[config.mk]
export PLATFORM = ihp-sg13g2
export DESIGN_NAME = bram_port_arbiter
export DESIGN_NICKNAME = d
export VERILOG_FILES = /design/src/rtl/bram_arb_pkg.sv /design/src/rtl/bram_port_arbiter_rsp_tag_pipe.sv /design/src/rtl/bram_port_arbiter.sv
export SDC_FILE = /design/constraint.sdc
export NUM_CORES = 1
export LEC_CHECK = 0
export ABC_AREA = 1
export BUFFER_PORTS_ARGS = -buffer_cell sg13g2_buf_2
export CORE_AREA = 22 22 115 118
export CTS_CLUSTER_SIZE = 5
export DETAILED_ROUTE_END_ITERATION = 8
export DIE_AREA = 0 0 137 140
export GPL_TIMING_DRIVEN = 0
export PLACE_DENSITY = 0.82
export REMOVE_ABC_BUFFERS = 1
export SETUP_SLACK_MARGIN = 0.2
export SKIP_LAST_GASP = 1
export SYNTH_ARGS = -nofsm -noshare
export SYNTH_HDL_FRONTEND = slang
export SYNTH_SLANG_ARGS = --single-unit
[constraint.sdc]
create_clock -name clk -period 1.1 [get_ports clk]
set_input_delay 0.165 -clock clk [delete_from_list [all_inputs] [get_ports clk]]
set_output_delay 0.165 -clock clk [all_outputs]
set_load 0.01 [all_outputs]
[src/rtl/bram_arb_pkg.sv]
// bram_arb_pkg: shared state encoding and requester ids for the BRAM port arbiter
package bram_arb_pkg;
  typedef enum logic {INIT, RUN} state_t;
  localparam logic REQ0 = 1'b0;
  localparam logic REQ1 = 1'b1;
endpackage

[src/rtl/bram_port_arbiter_rsp_tag_pipe.sv]
// rsp_tag_pipe: LATENCY-deep {valid, id} shift register tracking reads in flight
module rsp_tag_pipe #(
  parameter int LATENCY = 1
) (
  input  logic clk,
  input  logic rst,
  input  logic i_valid,
  input  logic i_id,
  output logic o_valid,
  output logic o_id
);
  logic [LATENCY-1:0] r_v;
  logic [LATENCY-1:0] r_id;
  // shift tags one stage per cycle so each emerges as the RAM data appears
  always_ff @(posedge clk or posedge rst) begin
    if (rst) begin
      r_v  <= '0;
      r_id <= '0;
    end else begin
      r_v[0]  <= i_valid;
      r_id[0] <= i_id;
      for (int i = 1; i < LATENCY; i++) begin
        r_v[i]  <= r_v[i-1];
        r_id[i] <= r_id[i-1];
      end
    end
  end
  assign o_valid = r_v[LATENCY-1];
  assign o_id    = r_id[LATENCY-1];
endmodule

[src/rtl/bram_port_arbiter.sv]
// bram_port_arbiter: round-robin sharing of one RAM port with init sweep and tagged read return
module bram_port_arbiter
  import bram_arb_pkg::*;
#(
  parameter int DATA_WIDTH = 32,
  parameter int DEPTH = 128,
  parameter int LATENCY = 1,
  parameter logic [DATA_WIDTH-1:0] INIT_VALUE = '0
) (
  input  logic                         clk,
  input  logic                         rst,
  input  logic                         flush,
  output logic                         init_done,
  input  logic                         req0_valid,
  output logic                         req0_ready,
  input  logic                         req0_we,
  input  logic [$clog2(DEPTH)-1:0]     req0_addr,
  input  logic [DATA_WIDTH-1:0]        req0_wdata,
  output logic                         rsp0_valid,
  output logic [DATA_WIDTH-1:0]        rsp0_rdata,
  input  logic                         req1_valid,
  output logic                         req1_ready,
  input  logic                         req1_we,
  input  logic [$clog2(DEPTH)-1:0]     req1_addr,
  input  logic [DATA_WIDTH-1:0]        req1_wdata,
  output logic                         rsp1_valid,
  output logic [DATA_WIDTH-1:0]        rsp1_rdata,
  output logic                         ram_en,
  output logic                         ram_we,
  output logic [$clog2(DEPTH)-1:0]     ram_addr,
  output logic [DATA_WIDTH-1:0]        ram_din,
  input  logic [DATA_WIDTH-1:0]        ram_dout
);
  localparam int AW = $clog2(DEPTH);
  state_t        r_state;
  logic [AW-1:0] r_cnt;
  logic          r_ptr;
  logic          w_init, w_ok, w_g0, w_g1, w_xfer, w_wwe, w_tv, w_tid;
  assign w_init     = r_state == INIT;
  assign w_ok       = r_state == RUN && !flush;
  assign req0_ready = w_ok && (!req1_valid || r_ptr == REQ0);
  assign req1_ready = w_ok && (!req0_valid || r_ptr == REQ1);
  assign w_g0       = req0_valid && req0_ready;
  assign w_g1       = req1_valid && req1_ready;
  assign w_xfer     = w_g0 || w_g1;
  assign w_wwe      = w_g1 ? req1_we : req0_we;
  assign ram_en     = w_init || w_xfer;
  assign ram_we     = w_init || (w_xfer && w_wwe);
  assign ram_addr   = w_init ? r_cnt : w_g1 ? req1_addr : req0_addr;
  assign ram_din    = w_init ? INIT_VALUE : w_g1 ? req1_wdata : req0_wdata;
  assign init_done  = r_state == RUN;
  // sweep every entry after reset or flush, then arbitrate; pointer flips to the loser after each transfer
  always_ff @(posedge clk or posedge rst) begin
    if (rst) begin
      r_state <= INIT;
      r_cnt   <= '0;
      r_ptr   <= REQ0;
    end else if (w_init) begin
      r_cnt   <= r_cnt == AW'(DEPTH - 1) ? '0 : r_cnt + AW'(1);
      r_state <= r_cnt == AW'(DEPTH - 1) ? RUN : INIT;
    end else begin
      r_state <= flush ? INIT : RUN;
      r_ptr   <= w_xfer ? (w_g1 ? REQ0 : REQ1) : r_ptr;
    end
  end
  rsp_tag_pipe #(.LATENCY(LATENCY)) u_pipe (
    .clk     (clk),
    .rst     (rst),
    .i_valid (w_xfer && !w_wwe),
    .i_id    (w_g1),
    .o_valid (w_tv),
    .o_id    (w_tid)
  );
  assign rsp0_valid = w_tv && w_tid == REQ0;
  assign rsp1_valid = w_tv && w_tid == REQ1;
  assign rsp0_rdata = rsp0_valid ? ram_dout : '0;
  assign rsp1_rdata = rsp1_valid ? ram_dout : '0;
endmodule

==> flow_summary_export.csv, run 1 <==
group,metric,value,unit
finish,nFillCells,263,
yosys,ys_top_cells_by_count,"inv_1 (73), nor2_1 (66), o21ai_1 (33)",
drt,drt_pass1_iterations,4,
power_and_ir_drop,p_per_area,264.7,nW/um^2
sta,period_share,141.1,%
die,fp.dieH,140,um
die,dieArea,19180,um^2
drt,wl_per_cell,32.31,um
drt,ant_nets,0,
yosys,synth_flop_cell,"dfrbpq_1",
yosys,netlist_area,3192,um^2
cts,cts_tree,"done",
yosys,synth_seq_cells,11,
global_routing,antenna_found_initial,0,
worst_setup_path,r2r_slack,-380,ps
global_routing,grt_pass1_vias,3091,
drt,drc,0,
status,failed_checks,"negative setup slack",
yosys,synth_seq_area_share,16.88,%
worst_setup_path,critical_path_arrival,1390,ps
worst_setup_path,end_kind,"output port",
die,core_area,8754,um^2
cts,cts-root-buf,"buf_4",
finish,post-route-util,83.92,%
finish,syn2layout_area_growth,130.2,%
sta,setup_viol,52,
global_routing,grt_pass1_wl,25120,um
worst_setup_path,rr_endpoint,"init_done",
yosys,synth_cells,304,
cts,cts_made_buffers,3,
die,die_width,137,um
sta,max_slew.worst_pin.slew,263.9,ps
sta,rsz0062_at_grt,"yes",
drt,vias,3675,
placed_design,gp_congestion,0.6666,
worst_hold_path,hold_class,"in2reg",
power_and_ir_drop,max-vdd-ir-drop,4.870,mV
worst_setup_path,cp-start-kind,"flop",
sta,report.final.slew_viol_count,0,
sta,fin_ws,-452.4,ps
sta,relSlewSlack,89.47,%
die,rows,25,
finish,final-seq-area,540.7,um^2
power_and_ir_drop,p_leak,194.3,nW
placed_design,dp_hpwl,12710,um
cts,clkTransAtPathRegs,50,ps
sta,max_freq,0.6442,GHz
yosys,yosysMostFrequentCell,"inv_1",
power_and_ir_drop,power,1.944,mW
finish,fin_nets,767,
finish,drive_above_1_share,62.87,%
yosys,synth_warnings,1,
placed_design,place_worst_setup_slack,-703.8,ps
placed_design,io_buffers,226,
die,nWellTaps,0,
yosys,synth_top_area_share,16.88,%
worst_setup_path,cp-startpoint,"init_done",
worst_setup_path,worstPathRequired,940,ps
cts,htree_levels,1,
cts,clkSinkCount,11,
worst_setup_path,r2r_start,"init_done",
sta,post-route-min-period,1552,ps
worst_setup_path,cp_max_fo,5,
sta,setup_tns,-18220,ps
worst_hold_path,min_from,"req0_valid",
yosys,synth_area_per_cell,10.50,um^2
cts,cts_max_path_buffers,2,
die,initial_core_util,36.46,%
global_routing,grt_max_degree,9,
yosys,synth_cell_types,23,
global_routing,grtUsageTotal,12.17,%
sta,fin_hold_ws,202.6,ps
worst_setup_path,rr_worst_depth,17,
yosys,yosys-top-cells-area,"dfrbpq_1 (17%), nor2_1 (15%), a21oi_2 (14%)",
cts,hold_buffers,0,
die,io_pins,227,
yosys,synth_top_area_cell,"dfrbpq_1",
sta,hold_violations,0,
sta,drv_fanout,0,
finish,n_antenna_cell,0,
worst_setup_path,cp-endpoint,"ram_din[17]",
worst_setup_path,path_class,"reg2out",
drt,viasPerCell,5.663,
global_routing,gr-total-overflow,0,
drt,drtIter0Drc,523,
status,status,"complete, but fails checks",
finish,multiInputGateArea,2141,um^2
run,max_cap_violations,0,
cts,clk_latency,180,ps
sta,finClkSkew,0.3446,ps
drt,routed_wl,20970,um
==> worst min-delay path by stage <==
stage                to  cells after the start
2_1_floorplan  r_cnt[6]                      1
3_3_place_gp   r_cnt[6]                      1
3_5_place_dp   r_cnt[6]                      1
4_1_cts           r_ptr                      3
5_1_grt           r_ptr                      3
6_report          r_ptr                      3
==> through the flow <==
step,instance area [um^2],cells
after floorplan,2829,285
after global placement,4879,511
after detailed placement,5104,542
after CTS,6526,623
after global routing,7347,649
final,7347,649
==> kinds of logic after synthesis <==
logic type | share of synthesized area, %
AOI/OAI and AO/OA | 24.73
buffers and inverters | 24.16
xor gates and xnor gates | 2.729
and+or+nand+nor | 31.50
DFF | 16.88
==> worst max-delay path, cell delays in order (launching register included) <==
cell	delay, ps
dfrbpq_2	200
buf_8	80
inv_8	20
buf_8	70
nor2_2	40
nand3_1	150
buf_2	180
buf_8	110
buf_4	80
o21ai_1	130
a21oi_2	50
buf_2	90
==> per-layer routing <==
layer	wire length [um]	global-route usage (%)	share of wire, %
Metal2	8741	28.22	42
Metal3	10270	21.11	49
Metal4	1943	0.2471	9.3
Metal5	14	0	0.067
==> layout by cell type, fill, tap and decap left out, drive strengths merged <==
master	Yosys	routed
nand2b	15	15
o21ai	33	33
buf	19	363
nor3	2	2
nand2	26	26
nor2	67	67
nor2b	3	3
dfrbpq	11	11
nand3	12	12
xor2	1	1
a21oi	36	36
xnor2	5	5
inv	74	75
==> sequential cells by signal, summed over array words and instances (netlist names) <==
| name | cells |
|---|---|
| init_done | 1 |
| r_cnt | 7 |
| r_ptr | 1 |
| u_pipe.o_id | 1 |
| u_pipe.o_valid | 1 |
==> report_power, final <==
part / internal [mW] / switching, mW
sequential: 0.734 / 0.118
combinational: 0.441 / 0.442
clock: 0.103 / 0.105
total: 1.28 / 0.665
==> cell type report <==
cell class	count	area share [%]
multi-input combinational	200	29.14
timing repair buffer	360	56.95
clock inverter	1	0.07409
clock buffer	3	0.5927
sequential	11	7.360
inverter	74	5.878
==> what timing repair did <==
action / in CTS / in global routing
setup endpoints to repair: 116 / 119
setup buffers: 77 / 26
gates resized for setup: 140 / 81
gates cloned: 0 / 0
pin swaps: 15 / 17
Note: power is estimated with default switching activity, not from simulation.
==> inputs of run 2 (changes only) <==
BUFFER_PORTS_ARGS = -buffer_cell sg13g2_buf_4   (was -buffer_cell sg13g2_buf_2)
==> run 2 against run 1 <==
Effect of this change: the flow still finishes with violations (negative setup slack); global-route usage increased by 0.29 points; via count decreased by 8.1%; worst setup slack improved by 25 ps; critical endpoint is now ram_din[26]; highest routed layer is now Metal4.
==> flow_summary_export.csv, run 2 (synthesis gave the netlist of run 1 again) <==
group,metric,value,unit
worst_setup_path,cp-startpoint,"init_done",
status,status,"complete, but fails checks",
finish,final_common_cell,"buf_4",
drt,routed_wl,20800,um
worst_setup_path,end_kind,"output port",
global_routing,grt_max_degree,9,
placed_design,io_buffers,226,
drt,ant_nets,0,
worst_setup_path,slowest_stage,"dfrbpq_2",
sta,post-route-min-period,1527,ps
power_and_ir_drop,p_leak,174.1,nW
die,rows,25,
cts,clkSinkCount,11,
finish,post-route-util,92.87,%
die,fp.dieH,140,um
die,initial_core_util,36.46,%
cts,cts_tree,"done",
cts,clkTransAtPathRegs,40,ps
global_routing,grt-busiest-layer,"Metal2",
sta,finClkSkew,1.974,ps
die,io_pins,227,
drt,wl_per_cell,34.44,um
finish,largest_reg_flops,7,
finish,layout_common_cells,"buf_4 (206), inv_1 (71), nor2_2 (62), buf_8 (50), buf_1 (44)",
finish,drive_above_1_share,63.74,%
placed_design,place_worst_setup_slack,-665.1,ps
drt,viasPerCell,5.589,
global_routing,grtUsagemetal3,22.70,%
finish,syn2layout_area_growth,154.7,%
die,die_width,137,um
drt,drtIter0Drc,273,
sta,relSlewSlack,90.33,%
worst_setup_path,path_cells,"buf_8, inv_8, buf_8, nor2_2, nand3_1, buf_2, buf_8, buf_8, o21ai_1, a21oi_2, buf_8",
die,core_area,8754,um^2
sta,report.final.slew_viol_count,0,
global_routing,use_metal4,0.1483,%
die,dieArea,19180,um^2
finish,regMostFlops,"r_cnt",
drt,drt_pass1_iterations,5,
drt,vias,3376,
worst_hold_path,hold_class,"in2reg",
power_and_ir_drop,p_per_area,251.7,nW/um^2
worst_setup_path,cp_max_fo,3,
sta,drv_fanout,0,
worst_setup_path,worstPathRequired,940,ps
sta,setup_tns,-16730,ps
placed_design,dp_hpwl,13770,um
worst_setup_path,critical_path_arrival,1360,ps
power_and_ir_drop,max-vdd-ir-drop,2.518,mV
global_routing,use_metal2,27.50,%
sta,setup_viol,97,
cts,cts_max_path_buffers,2,
sta,period_share,138.8,%
finish,n_antenna_cell,0,
cts,clk_latency,170,ps
global_routing,grt_pass1_vias,2975,
finish,fin_nets,722,
worst_setup_path,cp-start-kind,"flop",
worst_setup_path,crit_top_cell,"buf_8",
sta,max_freq,0.6548,GHz
cts,cts-root-buf,"buf_4",
sta,max_slew.worst_pin.slew,242.4,ps
placed_design,gp_congestion,0.6631,
worst_setup_path,path_class,"reg2out",
cts,hold_buffers,0,
global_routing,grt_pass1_wl,25360,um
drt,drc,0,
sta,hold_violations,0,
global_routing,grtUsageTotal,12.45,%
global_routing,gr-total-overflow,0,
cts,cts_made_buffers,3,
worst_setup_path,r2r_start,"init_done",
sta,rsz0062_at_grt,"yes",
global_routing,antenna_found_initial,0,
run,max_cap_violations,0,
status,failed_checks,"negative setup slack",
cts,htree_levels,1,
sta,fin_ws,-427.2,ps
worst_setup_path,critical-path-max-stage-delay,210,ps
worst_hold_path,min_from,"req0_valid",
die,nWellTaps,0,
run 2: final timing paths:
check                           cells after the start        endpoint  slack (ps)
worst min-delay path                                3           r_ptr         170
worst max-delay path                               11     ram_din[26]        -430
worst min register to register                      1        r_cnt[5]         320
min in group asynchronous                           2        r_cnt[4]         260
worst max register to register                     16  u_pipe.o_valid        -390
max in group asynchronous                           3        r_cnt[6]         530
run 2: power breakdown:
part / total [mW] / internal [mW] / switching, mW
logic: 1.00 / 0.573 / 0.431
registers: 0.850 / 0.735 / 0.115
clock network: 0.193 / 0.103 / 0.0898
total: 2.05 / 1.41 / 0.636
run 2: through the flow:
step	total power, mW	cells	hold slack [ps]	area, um^2
6_report	2.047	604	173.6	8130
5_1_grt	2.118	604	188.0	8130
4_1_cts	1.923	584	173.1	7669
3_5_place_dp	1.675	543	286.2	6341
3_3_place_gp	1.644	511	270.5	6109
2_1_floorplan	1.153	285	260.2	2829
run 2: what timing repair did:
item	in CTS	in global routing
pin swaps	20	20
setup buffers	37	20
gates resized for setup	161	46
setup endpoints to repair	116	118
run 2: worst max-delay path: cells and delay by family (launching register included):
family                 cells  cell delay (ps)
flip-flops                 1              210
buffers and inverters      7              560
AND/OR/NAND/NOR            2              160
AO/OA/AOI/OAI              2              250
run 2: layout make-up:
| class | instances | area (um^2) |
|---|---|---|
| repair buffers | 315 | 4971 |
| multi-input cells | 200 | 2137 |
| fillers | 216 | 624.2 |
| flip-flops and latches | 11 | 540.7 |
| inverters | 74 | 431.8 |
| clock buffers | 3 | 43.55 |
| clock inverters | 1 | 5.443 |
run 2: routing by layer:
metal | up-vias | wire length (um) | share of wire, %
Metal1 | 1532 | - | -
Metal2 | 1651 | 8994 | 43
Metal3 | 193 | 10650 | 51
Metal4 | 0 | 1157 | 5.6
Metal5 | - | 0 | 0
==> inputs of run 3 (changes only) <==
GPL_TIMING_DRIVEN = default   (was 0)
REMOVE_ABC_BUFFERS = default   (was 1)
SLEW_MARGIN = 0   (was default)
==> run 3 against run 2 <==
Effect of this change: the run still ends with negative setup slack unresolved; clock power rose by 2%; register-to-register slack improved by 400 ps; maximum frequency rose by 18%; combinational power fell by 4%; sequential cell count did not move; worst setup slack improved by 240 ps; via count fell by 11%; largest cell class unchanged; largest power group unchanged.
==> flow_summary_export.csv, run 3 (synthesis gave the netlist of run 1 again) <==
group,metric,value,unit
die,initial_core_util,36.46,%
power_and_ir_drop,max-vdd-ir-drop,6.509,mV
die,die_width,137,um
finish,layout_common_cells,"buf_4 (213), inv_1 (71), nor2_2 (58), buf_8 (52)",
drt,drc,0,
power_and_ir_drop,p_per_area,258.8,nW/um^2
sta,fin_ws,-190.6,ps
power_and_ir_drop,internal_power,1.405,mW
worst_setup_path,worstPathRequired,940,ps
global_routing,grtUsageTotal,12.29,%
drt,drt_pass1_iterations,4,
drt,ant_nets,0,
placed_design,dp_hpwl,13840,um
worst_setup_path,rr_worst_depth,10,
sta,max_freq,0.7748,GHz
cts,clkTransAtPathRegs,50,ps
sta,relSlewSlack,91.42,%
worst_setup_path,cp_max_fo,8,
global_routing,gr-total-overflow,0,
cts,cts_made_buffers,3,
cts,cts_max_path_buffers,2,
global_routing,grt_pass1_wl,25060,um
power_and_ir_drop,clkPwrFrac,9.8,%
sta,period_share,117.3,%
yosys,synth_nets,421,
cts,cts_tree,"done",
power_and_ir_drop,p_leak,183.5,nW
sta,rsz0062_at_grt,"yes",
finish,n_antenna_cell,0,
drt,routed_wl,18340,um
cts,htree_levels,1,
power_and_ir_drop,p_sw,0.5963,mW
finish,regMostFlops,"r_cnt",
worst_hold_path,hold_class,"in2reg",
drt,drtIter0Drc,180,
finish,syn2layout_area_growth,142.3,%
sta,drv_fanout,0,
worst_setup_path,r2r_slack,10,ps
drt,viasPerCell,5.164,
status,status,"complete, but fails checks",
sta,post-route-min-period,1291,ps
sta,hold_violations,0,
placed_design,place_worst_setup_slack,-72.20,ps
finish,final_common_cell,"buf_4",
cts,cts-root-buf,"buf_4",
die,core_area,8754,um^2
finish,post-route-util,88.33,%
finish,drive_above_1_share,66.78,%
worst_setup_path,cp-start-kind,"flop",
status,failed_checks,"negative setup slack",
sta,max_slew.worst_pin.slew,215.1,ps
worst_setup_path,path_class,"reg2out",
global_routing,grt_pass1_vias,3051,
worst_setup_path,critical_path_arrival,1130,ps
sta,setup_viol,46,
placed_design,gp_congestion,0.6663,
run,max_cap_violations,0,
die,rows,25,
cts,clk_latency,170,ps
worst_setup_path,end_kind,"output port",
finish,largest_reg_flops,7,
global_routing,grt_max_degree,9,
worst_hold_path,hold_depth,3,
cts,clkSinkCount,11,
placed_design,io_buffers,226,
sta,finClkSkew,3.513,ps
die,fp.dieH,140,um
drt,wl_per_cell,31.40,um
power_and_ir_drop,power.share.combinational,48.0,%
sta,report.final.slew_viol_count,0,
drt,vias,3016,
power_and_ir_drop,swShare,29.80,%
global_routing,antenna_found_initial,0,
finish,fin_nets,702,
die,dieArea,19180,um^2
die,io_pins,227,
die,nWellTaps,0,
power_and_ir_drop,seqPwrFrac,42.2,%
## run 3: path summary, 6_finish.rpt
check / endpoint / startpoint
min: r_ptr / req0_valid
min reg2reg: r_cnt[6] / r_cnt[6]
min in group asynchronous: init_done / rst
max: ram_din[9] / init_done
max in group asynchronous: r_cnt[3] / rst
max reg2reg: r_ptr / init_done
## run 3: cell type report
class                           instances  area, um^2
Timing Repair Buffer                  295        4576
Multi-Input combinational cell        200        2130
Fill cell                             277        1022
Sequential cell                        11       542.5
Inverter                               74       435.5
Clock buffer                            3       43.55
Clock inverter                          1       5.443
## run 3: worst max-delay path, stage by stage, from the launching register on
cell      delay (ps)
dfrbpq_2         230
inv_8             30
nor2_2            40
nand3_1           70
buf_4            100
buf_8             90
buf_1             70
buf_2             80
o21ai_1          110
a21oi_2           60
buf_8             80
## run 3: per-stage QoR
stage               setup TNS (ps)  hold slack (ps)  total power, mW  instance area [um^2]  cells
CTS                          -6281            157.8            1.902                  7421    573
global route                 -9056            165.8            2.096                  7733    584
finish                       -5795            168.5            2.001                  7733    584
detailed placement          -919.0            278.8            1.682                  6485    553
floorplan                        0            260.2            1.165                  3213    304
global placement            -85.13            270.3            1.652                  6485    553
## run 3: routing by layer
layer | part of all wire [%] | wire [um] | vias up | track usage [%]
Metal5 | 0.016 | 3 | - | 0
Metal4 | 2.7 | 490 | 2 | 0.4695
Metal3 | 48 | 8739 | 97 | 20.73
Metal2 | 50 | 9105 | 1429 | 29.08
Metal1 | - | - | 1488 | -
## run 3: repair_timing
item	in CTS	in global routing
resized for setup	142	33
setup buffers	16	11
endpoints found under the setup margin	110	113
pin swaps	17	21
hold buffers	0	0
## run 3: power groups by stage
| stage | clock, mW | sequential [mW] | combinational (mW) |
|---|---|---|---|
| finish | 0.197 | 0.844 | 0.960 |
| detailed placement | 0 | 0.831 | 0.850 |
| global placement | 0 | 0.826 | 0.826 |
| CTS | 0.187 | 0.825 | 0.890 |
| global route | 0.214 | 0.856 | 1.03 |
| floorplan | 0 | 0.805 | 0.360 |
